`src/rtl/uart_tx_arbiter_if.sv`:
```
// Requester-side and transmitter-side handshake bundle of the UART transmit arbiter.
// slave is the arbiter's view; master is the view of whatever drives requests and done.
interface uart_tx_arbiter_if #(
   parameter int N_REQ = 2
);
   logic [N_REQ-1:0]   req_valid;
   logic [8*N_REQ-1:0] req_data;
   logic [N_REQ-1:0]   req_ack;
   logic               tx_start;
   logic [7:0]         tx_data;
   logic               tx_done;

   modport slave (
      input  req_valid,
      input  req_data,
      input  tx_done,
      output req_ack,
      output tx_start,
      output tx_data
   );

   modport master (
      output req_valid,
      output req_data,
      output tx_done,
      input  req_ack,
      input  tx_start,
      input  tx_data
   );
endinterface

```
`src/rtl/uart_tx_arbiter.sv`:
```
// Round-robin arbiter sharing one UART transmitter among N_REQ byte requesters,
// with a BUSY-state watchdog that recovers if the transmitter never reports done.
module uart_tx_arbiter #(
   parameter int N_REQ   = 2,
   parameter int TIMEOUT = 200000
) (
   input  logic                clock,
   input  logic                reset,
   uart_tx_arbiter_if.slave    bus,
   output logic                busy,
   output logic [2:0]          grant_idx,
   output logic                byte_sent,
   output logic                timeout_err
);

   localparam int            TW     = $clog2(TIMEOUT);
   localparam logic [TW-1:0] T_LAST = TW'(TIMEOUT - 1);

   typedef enum logic [1:0] {
      IDLE  = 2'd0,
      START = 2'd1,
      BUSY  = 2'd2,
      DRAIN = 2'd3
   } state_t;

   state_t             state;
   state_t             state_nxt;
   logic [TW-1:0]      timer;
   logic [7:0]         tx_data_r;
   logic [2:0]         winner;
   logic [7:0]         winner_byte;
   logic               tx_start_c;
   logic [N_REQ-1:0]   req_ack_c;

   // Search starts one past the last grant and wraps, so the last winner has lowest priority.
   function automatic logic [2:0] rr_pick(input logic [N_REQ-1:0] valid,
                                          input logic [2:0]       last);
      int idx;
      rr_pick = last;
      for (int k = N_REQ; k >= 1; k--) begin
         idx = (int'(last) + k) % N_REQ;
         if (valid[idx]) rr_pick = 3'(idx);
      end
   endfunction

   assign winner      = rr_pick(bus.req_valid, grant_idx);
   assign winner_byte = bus.req_data[8*int'(winner) +: 8];

   always_ff @(posedge clock or negedge reset) begin
      if (!reset) state <= IDLE;
      else        state <= state_nxt;
   end

   always_comb begin
      state_nxt = state;
      case (state)
         IDLE:    if (|bus.req_valid) state_nxt = START;
         START:   state_nxt = BUSY;
         BUSY: begin
            if (bus.tx_done)          state_nxt = DRAIN;
            else if (timer == T_LAST) state_nxt = IDLE;
         end
         // A level-style done must fall before the next arbitration round.
         DRAIN:   if (!bus.tx_done) state_nxt = IDLE;
         default: state_nxt = IDLE;
      endcase
   end

   always_comb begin
      tx_start_c = (state == START);
      busy       = (state != IDLE);
      req_ack_c  = '0;
      for (int i = 0; i < N_REQ; i++) begin
         req_ack_c[i] = (state == START) && (grant_idx == 3'(i));
      end
   end

   assign bus.tx_start = tx_start_c;
   assign bus.req_ack  = req_ack_c;
   assign bus.tx_data  = tx_data_r;

   always_ff @(posedge clock or negedge reset) begin
      if (!reset) begin
         tx_data_r   <= 8'h00;
         grant_idx   <= 3'(N_REQ - 1);
         timer       <= '0;
         byte_sent   <= 1'b0;
         timeout_err <= 1'b0;
      end else begin
         // Done wins over a simultaneous watchdog expiry.
         byte_sent   <= (state == BUSY) && bus.tx_done;
         timeout_err <= (state == BUSY) && !bus.tx_done && (timer == T_LAST);
         case (state)
            IDLE: begin
               if (|bus.req_valid) begin
                  tx_data_r <= winner_byte;
                  grant_idx <= winner;
               end
            end
            START: timer <= '0;
            BUSY:  if (timer != T_LAST) timer <= timer + 1'b1;
            default: ;
         endcase
      end
   end

`ifndef SYNTHESIS
   a_ack_with_start: assert property (@(posedge clock) disable iff (!reset)
      (|req_ack_c) == tx_start_c);
   a_done_or_timeout: assert property (@(posedge clock) disable iff (!reset)
      !(byte_sent && timeout_err));
   a_grant_range: assert property (@(posedge clock) disable iff (!reset)
      int'(grant_idx) < N_REQ);
`endif

endmodule

```
`src/flat_wrapper.sv`:
```
// flat-port wrapper written by rule: the top's interface ports become plain ports
module uart_tx_arbiter_flat 
#(
   parameter int N_REQ   = 2,
   parameter int TIMEOUT = 200000
)
  (clock, reset, busy, grant_idx, byte_sent, timeout_err, bus_req_valid, bus_req_data, bus_tx_done, bus_req_ack, bus_tx_start, bus_tx_data);
  uart_tx_arbiter_if #(.N_REQ(N_REQ)) bus_i ();
  input  logic clock;
  input  logic reset;
  output logic busy;
  output logic [2:0] grant_idx;
  output logic byte_sent;
  output logic timeout_err;
  input wire logic [$bits(bus_i.req_valid)-1:0] bus_req_valid;
  input wire logic [$bits(bus_i.req_data)-1:0] bus_req_data;
  input wire logic [$bits(bus_i.tx_done)-1:0] bus_tx_done;
  output wire logic [$bits(bus_i.req_ack)-1:0] bus_req_ack;
  output wire logic [$bits(bus_i.tx_start)-1:0] bus_tx_start;
  output wire logic [$bits(bus_i.tx_data)-1:0] bus_tx_data;
  assign bus_i.req_valid = bus_req_valid;
  assign bus_i.req_data = bus_req_data;
  assign bus_i.tx_done = bus_tx_done;
  assign bus_req_ack = bus_i.req_ack;
  assign bus_tx_start = bus_i.tx_start;
  assign bus_tx_data = bus_i.tx_data;
  uart_tx_arbiter #(.N_REQ(N_REQ), .TIMEOUT(TIMEOUT)) u_core (.clock(clock), .reset(reset), .bus(bus_i), .busy(busy), .grant_idx(grant_idx), .byte_sent(byte_sent), .timeout_err(timeout_err));
endmodule
```
`config.mk`:
```
export PLATFORM = asap7
export DESIGN_NAME = uart_tx_arbiter_flat
export DESIGN_NICKNAME = d
export VERILOG_FILES = /design/src/rtl/uart_tx_arbiter_if.sv /design/src/rtl/uart_tx_arbiter.sv /design/src/flat_wrapper.sv
export SDC_FILE = /design/constraint.sdc
export NUM_CORES = 1
export LEC_CHECK = 0
export BUFFER_PORTS_ARGS = -buffer_cell BUFx2_ASAP7_75t_R
export CAP_MARGIN = 20
export CORE_UTILIZATION = 50
export CORNER = TC
export CTS_CLUSTER_DIAMETER = 25
export DETAILED_ROUTE_END_ITERATION = 12
export GPL_ROUTABILITY_DRIVEN = 1
export PLACE_DENSITY = 0.85
export SLEW_MARGIN = 20
export SYNTH_ARGS = -nofsm -noshare
export SYNTH_HDL_FRONTEND = slang
export SYNTH_SLANG_ARGS = --single-unit
```
`constraint.sdc`:
```
# times in ps, capacitances in fF
create_clock -name clock -period 900 [get_ports clock]
set_clock_uncertainty 10 [all_clocks]
set_input_delay 180 -clock clock [delete_from_list [all_inputs] [get_ports clock]]
set_output_delay 180 -clock clock [all_outputs]
set_load 2 [all_outputs]
```
* Word level (Yosys, flattened, before mapping)
Cells that the tools add are included.
** Operators by class
- Muxes and demuxes :: 15
- Add/subtract/negate cells :: 3
- Shift operators :: 1
- Equality and inequality tests :: 10
- Bitwise gates (word level) :: 2
- Reduce and logical (&&, ||, !) cells :: 14
- $lt $le $gt $ge :: 2
** Operator list (number)
- 18-bit one-hot mux with 2 select lines :: 1
- 18-bit by 1-bit adder with 18-bit output, second input constant :: 1
- 18-bit equality test, second input constant :: 1
- 18-bit 2-to-1 mux :: 1
- 18-bit inequality test, second input constant :: 1
- 16-bit by 7-bit indexed part select with 8-bit output :: 1
- 2-bit 2-to-1 mux :: 4
- 2-bit one-hot mux with 4 select lines :: 1
- 2-bit by 3-bit less-than comparator with 1-bit output, second input constant :: 2
- 1-bit 2-to-1 mux :: 6
- 3-bit 2-to-1 mux :: 2
- 1-bit logical AND :: 5
- 2-bit equality test, second input constant :: 2
- 2-bit inequality test, second input constant :: 2
- 2-bit AND reduction :: 2
- 2-bit nonzero test :: 2
- 3-bit by 1-bit equality test with 1-bit output, second input constant :: 1
- 3-bit zero test :: 1
- 3-bit by 2-bit inequality test with 1-bit output, second input constant :: 1
- 3-bit AND reduction :: 1
- 1-bit adder, second input constant :: 2
- 1-bit bitwise AND, first input constant :: 2
- 2-bit by 1-bit equality test with 1-bit output, second input constant :: 1
- 2-bit zero test :: 1
- other kinds (3) :: 3
** Storage, ports and cells
- Word-level logic and storage cells :: 53
- Register bits after elaboration :: 33
- Bits of input ports :: 21
- Output and inout bits :: 17

* Longest topological paths before layout
Gate-level depths: netlist of run 1.
- Depth after elaboration :: 8
- Depth in mapped cells :: 7
- Mapped depth without buffers :: 5

* Worst setup path before layout of run 1
Ideal clock, no wire load.
- Path type :: flip-flop to output port
- Start point :: register u_core.state[0]
- End point :: output port bus_req_ack[0]
- Slack :: 512.6 ps
- Cell stages (with the launch flop) :: 6
- Data arrival time :: 197.4 ps
- Path buffers :: 1
- Data required time :: 710.0 ps
- Cell sequence :: DFFASRHQNx1 > BUFx2 > INVx1 > NAND2x1 > INVx1 > AND4x1
** Between the ends
- Longest elaborated chain between the ends :: 2
** RTL lines
- from (decl) :: RTL line uart_tx_arbiter.sv:26 : state_t state;
- from (signal assigned) :: RTL line uart_tx_arbiter.sv:51 : else state <= state_nxt;
- 2-bit by 1-bit equality test with 1-bit output
- named net bus_tx_start :: RTL line flat_wrapper.sv:19 : output wire logic [$bits(bus_i.tx_start)-1:0] bus_tx_start;
- 1-bit logical AND :: RTL line uart_tx_arbiter.sv:74 : req_ack_c[i] = (state == START) && (grant_idx == 3'(i));
- to (decl) :: RTL line flat_wrapper.sv:18 : output wire logic [$bits(bus_i.req_ack)-1:0] bus_req_ack;
The timed path passes the listed nets, and every way through them passes these cells.

* Worst setup path after layout of run 1
- Start point :: register u_core.state[0]
- End point :: output port bus_req_ack[1]
** Between the ends
- Longest elaborated chain between the ends :: 2
** RTL lines (RTL line)
- 2-bit by 1-bit equality test with 1-bit output :: uart_tx_arbiter.sv:74
- 1-bit logical AND :: uart_tx_arbiter.sv:74
Every way passes these cells.

==> results of run 1 <==
## critical path: stages, from the launching register on
cell and delay [ps]:
DFFASRHQNx1 90, INVx1 29, NAND2x1 28, INVx1 33, AND4x1 34, BUFx2 22
## cell type report
class	instances	area (um^2)
fill	304	20.3
multi-input combinational	132	13.7
sequential	33	12.5
timing repair buffer	37	2.70
inverter	37	1.62
tap	54	1.57
tie	33	1.44
clock buffer	8	0.846
## report_power, final
group | internal (mW) | switching, mW | total, mW
logic | 0.0316 | 0.0450 | 0.0766
clock network | 0.0160 | 0.0146 | 0.0306
registers | 0.0477 | 0.0114 | 0.0590
total | 0.0953 | 0.0709 | 0.166
## cells in the mapped netlist, types with 2 or more instances
master / instances
BUFx3: 2
NOR2x1: 7
AO21x1: 10
AO32x1: 2
OR4x1: 4
OAI21x1: 11
OA31x2: 2
OR3x1: 10
OR5x1: 3
AOI21x1: 12
AND2x2: 12
OA211x2: 9
AO21x2: 2
XNOR2x2: 2
DFFASRHQNx1: 33
OR2x2: 7
BUFx2: 5
NAND2x1: 17
AND4x1: 3
OA21x2: 5
AND3x1: 6
INVx1: 37
## flip-flops by register name, indices dropped and copies added (netlist names)
name	count
u_core.bus.tx_data	8
u_core.byte_sent	1
u_core.timer	18
u_core.timeout_err	1
u_core.state	2
u_core.grant_idx	3
## layer usage
layer / vias to the layer above / GRT usage (%) / share of wire, %
M1: 814 / - / -
M4: 40 / 1.70 / 7.9
M5: 2 / 4.08 / 8.1
M7: - / 0 / 0
M2: 1131 / 15.9 / 35
M6: 0 / 0 / 0
M3: 118 / 14.8 / 49
## final timing paths
path	endpoint	slack (ps)	depth (start not counted)
worst min-delay path	u_core.bus.tx_data[6]	46	1
min in group asynchronous	u_core.timer[10]	138	1
worst min register to register	u_core.bus.tx_data[6]	46	1
worst max register to register	u_core.timer[1]	561	5
max in group asynchronous	u_core.grant_idx[0]	672	1
worst max-delay path	bus_req_ack[1]	421	5
## per-stage QoR
step / cell area (um^2) / hold WS [ps] / utilization [%]
final: 34.4 / 45.6 / 62.9
after global routing: 34.4 / 47.4 / 62.9
after CTS: 34.4 / 46.1 / 62.9
after detailed placement: 33.5 / 47.9 / 61.3
after global placement: 33.5 / 47.3 / 61.3
after floorplan: 29.8 / 46.0 / -
## cells by family (layout without fill, tap and decap cells)
| group | Yosys count | in the layout | share of synthesized area (%) |
|---|---|---|---|
| xor+xnor | 2 | 2 | 1.13 |
| compound gates | 57 | 57 | 23.5 |
| simple gates | 73 | 73 | 23.6 |
| flops | 33 | 33 | 44.0 |
| other cells | 1 | 33 | 0.154 |
| buf+inv | 44 | 82 | 7.59 |
## cells in the final DEF (no fill, tap or decap), drive strengths merged, types with 7 or more instances in the layout
cell type and n:
AND2 12, AO21 12, AOI21 12, BUF 45, DFFASRHQN 33, INV 37, NAND2 17, NOR2 7
OA211 9, OAI21 11, OR2 8, OR3 10, TIEHI 33
==> reports/metrics.cfg, run 1 <==
[min_path]
holdCritStartpoint = u_core.bus.tx_data[6]
hp-class = reg2reg

[drt]
wl_per_cell_um = 1.51
wl_m2_um = 176
via_count = 2105
m3_length_um = 248
dr.pass1.iters = 3
initialDrtViolationCount = 98
wl_um = 506
viasPerCell = 6.30
drc = 0
m4_length_um = 40
drt.antenna.violating_nets = 0

[floorplanning]
core_um2 = 54.7
fp.dieH_um = 9.54
die_area_um2 = 91.0
die_w_um = 9.54
start_util_pct = 51.9
io_pins = 38
rows = 27

[critical_path]
start_kind = register
endpoint_kind = primary output
required_ps = 710
crit_start = u_core.state[0]
r2r-start = u_core.state[1]
cp_max_fo = 8
crit_type = reg2out
arrival_ps = 289

[timing]
rsz0062_at_grt = false
worst_pin_slew_ps = 143
drv_slew = 0
setup-tns-final_ps = 0
post-route-period-util_pct = 53.2
setup_viol = 0
max_clock_freq_ghz = 2.09
setup_ws_ps = 421
worst_slew_margin_rel_pct = 55.4
post-route-min-period_ps = 479
hold_violations = 0

[cts]
clk_pin_slew_worst_paths_ps = 32
cts_made_buffers = 5
htreeDepth = 2
cts-root-buf = BUFx2
cts_max_path_buffers = 2
ctsResizeCount = 0
cts_hold_buf = 0
cts_tree = built
post-cts-setup-buffers = 0
clock_latency_ps = 52
cts.sinks = 33

[synthesis]
seq_area_frac_synth_pct = 44.0
synth_seq_cells = 33
synth_top_area_share_pct = 44.0
yosysWarnings = 1
postSynthCellCount = 210
yosysTopAreaCell = DFFASRHQNx1
synth_area_leaders = DFFASRHQNx1 44%, INVx1 5.7%, NAND2x1 5.2%
synth_cell_types = 31
synth_flop_cell = DFFASRHQNx1
synth_area_um2 = 28.4
ys_async_sr_fraction_pct = 100
postSynthAreaPerCell_um2 = 0.135

[power_and_ir_drop]
p_leak_nw = 23.9
ir_drop_mv = 1.20
total_power_mw = 0.166
power.density_nw_per_um2 = 4830

[final_layout]
area_growth_pct = 21.0
layout-drive-gt1-share_pct = 31.8
instances_no_fill = 334
nets = 300
antenna_cells = 0

[placement]
dp_slack_ps = 484
place_inst = 326
dp_hpwl_um = 385
place_congestion = 0.513
numPortBuffers = 37

[grt]
overflow = 0
grt_usage_pct = 7.45
grt_pass1_vias = 1998
grt_pass1_wl_um = 865
grt_max_degree = 34

[run]
drv_cap = 0

[run_status]
outcome = completed

No activity file was read; power rests on OpenSTA's default activity.
==> inputs of run 2 (changes only) <==
clock period = 465 ps   (was 900 ps; I/O delays follow)
==> run 2 against run 1 <==
  * Critical path type unchanged
  * Flip-flop and latch count is the same
  * Wire length shrank 0.59%
  * Via count down 0.71%
  * Largest cell class unchanged
  * Final area increased by 0.21%
  * Sequential share of layout area shrank 0.077 points
  * Final cell count is the same
  * Sequential power increased by 95%
  * Total power up 95%
  * Clock-buffer cell count is the same
  * Utilization rose by 0.13 points
==> reports/metrics.cfg, run 2 (same netlist as run 1, synthesis figures left out) <==
[critical_path]
start_kind = register
regToRegSetupSlack_ps = 127
crit_type = reg2out
cp_max_fo = 8
rr_worst_depth = 5
arrival_ps = 291
required_ps = 362
endpoint_kind = primary output
r2r-start = u_core.state[1]
crit_start = u_core.state[0]

[floorplanning]
rows = 27
io_pins = 38
die_w_um = 9.54
die_area_um2 = 91.0
core_um2 = 54.7
fp.dieH_um = 9.54
start_util_pct = 51.9

[drt]
via_count = 2090
initialDrtViolationCount = 49
wl_um = 503
viasPerCell = 6.26
drc = 0
dr.pass1.iters = 3
wl_per_cell_um = 1.51
drt.antenna.violating_nets = 0

[cts]
clock_latency_ps = 51
ctsResizeCount = 0
htreeDepth = 2
clk_pin_slew_worst_paths_ps = 31
cts_hold_buf = 0
cts-root-buf = BUFx2
cts.sinks = 33
cts_max_path_buffers = 2
post-cts-setup-buffers = 0
cts_tree = built
cts_made_buffers = 5

[power_and_ir_drop]
power.density_nw_per_um2 = 9390
power_frac_seq_pct = 35.4
p_clk_share_pct = 19.0
p_leak_nw = 24.0
p_sw_share_pct = 42.0
p_int_mw = 0.188
ir_drop_mv = 2.26
pwr-share-comb_pct = 45.6
switching_power_mw = 0.136

[min_path]
holdCritStartpoint = u_core.bus.tx_data[3]
hp-class = reg2reg
whs_path_depth = 1

[placement]
place_area_um2 = 33.5
dp_hpwl_um = 387
dp_slack_ps = 134
place_congestion = 0.514
numPortBuffers = 37

[timing]
drv_slew = 0
worst_pin_slew_ps = 144
post-route-period-util_pct = 84.8
worst_slew_margin_rel_pct = 55.0
rsz0062_at_grt = false
hold_violations = 0
setup_viol = 0
post-route-min-period_ps = 394
setup_ws_ps = 70.8
setup-tns-final_ps = 0
max_clock_freq_ghz = 2.54

[grt]
grt_pass1_wl_um = 843
overflow = 0
grt_max_degree = 34
grt_pass1_vias = 1902
grt_usage_pct = 7.29

[final_layout]
largest_reg_flops = 18
layout-drive-gt1-share_pct = 31.8
top_register = u_core.timer
final_area_um2 = 34.5
layout_common_cells = 42 x BUFx2, 37 x INVx1, 33 x DFFASRHQNx1, 33 x TIEHIx1, 17 x NAND2x1
nets = 300
area_growth_pct = 21.3
layout_commonest_cell = BUFx2
antenna_cells = 0

[run_status]
outcome = completed

[run]
drv_cap = 0

==> run 2: path summary, 6_finish.rpt <==
path / endpoint
min: u_core.bus.tx_data[3]
max in group asynchronous: u_core.grant_idx[0]
max reg2reg: u_core.timer[13]
max: bus_req_ack[1]
min in group asynchronous: u_core.timer[15]
min reg2reg: u_core.bus.tx_data[3]
==> run 2: critical path, stage by stage, from the launching register on <==
cell and delay [ps]:
DFFASRHQNx1 90, INVx1 31, NAND2x1 29, INVx1 33
AND4x1 34, BUFx2 22
==> run 2: power groups by stage <==
stage	logic, mW	registers (mW)	clock network [mW]
final	0.148	0.115	0.0616
after global routing	0.155	0.117	0.0650
after CTS	0.148	0.115	0.0627
after detailed placement	0.148	0.117	0
after global placement	0.146	0.116	0
after floorplan	0.122	0.112	0
==> run 2: stage by stage <==
step           hold WS (ps)  utilization (%)  total power [mW]  std cells
2_1_floorplan          46.0                -             0.234        242
3_3_place_gp           47.3             61.3             0.262        326
3_5_place_dp           48.2             61.3             0.265        326
4_1_cts                46.5             63.0             0.326        334
5_1_grt                45.7             63.0             0.337        334
6_report               45.8             63.0             0.324        334
==> run 2: routing by layer <==
metal  vias up  global-route usage [%]  routed length (um)
M1         814                       -                   -
M2        1115                    15.6                 179
M3         121                    14.1                 236
M4          40                    2.16                  45
M5           0                    4.03                  41
M6           0                       0                   0
M7           -                       0                   0
==> run 2: final cells by class <==
| cell class | count | area (um^2) |
|---|---|---|
| clock buffer | 8 | 0.919 |
| fill | 286 | 20.3 |
| inverter | 37 | 1.62 |
| multi-input combinational | 132 | 13.7 |
| sequential | 33 | 12.5 |
| tap | 54 | 1.57 |
| tie | 33 | 1.44 |
| timing repair buffer | 37 | 2.70 |
==> inputs of run 3 (changes only) <==
ABC_AREA = 1   (was unset)
PLACE_DENSITY = 0.86   (was 0.85)
clock period = 325 ps   (was 465 ps; I/O delays follow)
==> run 3 against run 2 <==
  * Non-clock buffer count is 15 higher
  * Total power is 50% higher
  * Global-route usage is 0.78 points higher
  * Worst hold slack worse by 31 ps
  * Wire length is 27% higher
  * Register-to-register slack worse by 94 ps
  * Critical endpoint is now bus_req_ack[0]
  * Synthesized cell count is 23% higher
  * Highest routed layer unchanged
  * Combinational power is 82% higher
==> reports/metrics.cfg, run 3 <==
[run_status]
outcome = completed

[critical_path]
crit_path_top_delay_cell = DFFASRHQNx1
arrival_ps = 235
start_kind = register
rr_worst_depth = 8
r2r-start = u_core.timer[1]
required_ps = 250
regToRegSetupSlack_ps = 33
cp-endpoint = bus_req_ack[0]
slowest_delay_ps = 67
crit_type = reg2out
crit_start = u_core.state[1]
rr_endpoint = u_core.timer[17]
path_cells = INVx1 -> NOR2x1 -> AND4x1 -> BUFx2
endpoint_kind = primary output
cp_max_fo = 6

[grt]
overflow = 0
grt_max_degree = 34
grt_pass1_wl_um = 1070
grt_pass1_vias = 2388
grt_usage_pct = 8.07

[cts]
htreeDepth = 2
clk_pin_slew_worst_paths_ps = 37
ctsResizeCount = 0
cts.sinks = 33
cts_tree = built
cts_max_path_buffers = 2
cts-root-buf = BUFx2
clock_latency_ps = 55
cts_made_buffers = 5

[synthesis]
synth_top_area_share_pct = 36.7
synthAdderAreaFrac_pct = 0
synthXorXnorAreaFrac_pct = 1.88
synth_compound_area_share_pct = 17.0
yosysWarnings = 1
synth_seq_cells = 33
yosys.area_share.simple_pct = 35.6
postSynthAreaPerCell_um2 = 0.132
ys_async_sr_fraction_pct = 100
yosysTopAreaCell = DFFASRHQNx1
synth_area_um2 = 34.1
synth_cell_types = 25
postSynthCellCount = 259
synth_flop_cell = DFFASRHQNx1
synthTopCellsByCount = 37 x INVx1, 37 x NOR2x1, 33 x DFFASRHQNx1, 28 x NAND2x1, 21 x OAI21x1
synth_area_leaders = DFFASRHQNx1 37%, NOR2x1 9.5%, NAND2x1 7.2%
seq_area_frac_synth_pct = 36.7
synth_comb_area_leader = simple AND/OR/NAND/NOR gates

[timing]
post-route-min-period_ps = 310
max_clock_freq_ghz = 3.23
hold_violations = 0
worst_slew_margin_rel_pct = 52.2
rsz0062_at_grt = false
setup_ws_ps = 15.2
setup-tns-final_ps = 0
drv_slew = 0
worst_pin_slew_ps = 153
post-route-period-util_pct = 95.3
setup_viol = 0
hold_slack_ps = 15.1

[floorplanning]
die_w_um = 10.3
core_um2 = 66.5
fp.dieH_um = 10.3
start_util_pct = 51.2
die_area_um2 = 105
rows = 30
io_pins = 38

[placement]
dp_hpwl_um = 490
place_area_um2 = 39.7
place_inst = 388
place_congestion = 0.551
numPortBuffers = 37
dp_slack_ps = 39.5

[drt]
via_count = 2420
wl_m2_um = 214
initialDrtViolationCount = 41
dr.pass1.iters = 5
drc = 0
wl_per_cell_um = 1.60
viasPerCell = 6.08
m4_length_um = 56
wl_um = 638
drt.antenna.violating_nets = 0
m3_length_um = 340

[power_and_ir_drop]
p_leak_nw = 28.0
ir_drop_mv = 2.72
total_power_mw = 0.485
power.density_nw_per_um2 = 12000

[final_layout]
instances_no_fill = 398
utilization_pct = 60.9
area_growth_pct = 18.9
antenna_cells = 0
largest_reg_flops = 18
layout_commonest_cell = BUFx2
fill_cells = 357
final_area_um2 = 40.5
layout-drive-gt1-share_pct = 28.4
top_register = u_core.timer
layout_common_cells = 42 x BUFx2, 37 x INVx1, 37 x NOR2x1, 33 x DFFASRHQNx1, 33 x TIEHIx1
nets = 358

[run]
drv_cap = 0

[min_path]
hp-class = in2reg

run 3: layout make-up:
class / count / area, um^2 / share of cell area (%)
multi-input cells: 175 / 18.5 / 45.8
flip-flops and latches: 33 / 12.5 / 30.9
repair buffers: 52 / 4.01 / 9.90
well taps: 60 / 1.75 / 4.32
inverters: 37 / 1.62 / 4.00
tie cells: 33 / 1.44 / 3.56
clock buffers: 5 / 0.365 / 0.900
clock inverters: 3 / 0.262 / 0.648
run 3: repair_timing:
action | CTS | global route
hold buffers | 0 | 0
endpoints found under the setup margin | 2 | 2
setup buffers | 1 | 1
hold endpoints to repair | 0 | 0
run 3: worst min-delay path by stage:
| stage | start | to | slack [ps] | cells past startpoint |
|---|---|---|---|---|
| 6_report | bus_tx_done | u_core.byte_sent | 15 | 2 |
| 5_1_grt | bus_tx_done | u_core.byte_sent | 14 | 2 |
| 4_1_cts | bus_tx_done | u_core.byte_sent | 15 | 2 |
| 3_5_place_dp | u_core.grant_idx[1] | u_core.grant_idx[1] | 60 | 1 |
| 3_3_place_gp | u_core.grant_idx[1] | u_core.grant_idx[1] | 58 | 1 |
| 2_1_floorplan | reset | u_core.grant_idx[0] | 28 | 0 |
run 3: worst max-delay path, delay by kind of cell, from the launching register on:
| kind | cells | cell delay, ps |
|---|---|---|
| flops | 1 | 67 |
| buf+inv | 2 | 43 |
| simple gates | 2 | 70 |
run 3: cells by family (layout without fill, tap and decap cells):
kind of cell / count (synthesis) / count (layout)
buffers and inverters: 50 / 97
flip-flops: 33 / 33
AND/OR/NAND/NOR: 120 / 120
other: 1 / 33
AO/OA/AOI/OAI: 51 / 51
XOR/XNOR: 4 / 4
run 3: report_power, final:
part / switching [mW] / total (mW) / internal (mW)
logic: 0.159 / 0.269 / 0.110
registers: 0.0183 / 0.146 / 0.127
clock network: 0.0493 / 0.0698 / 0.0205
total: 0.227 / 0.485 / 0.258
run 3: routing by layer:
layer  share of wire, %  track usage, %
M6                    0               0
M4                  8.8            2.59
M5                  4.2            2.15
M2                   34            17.1
M3                   53            17.3
M7                    0               0
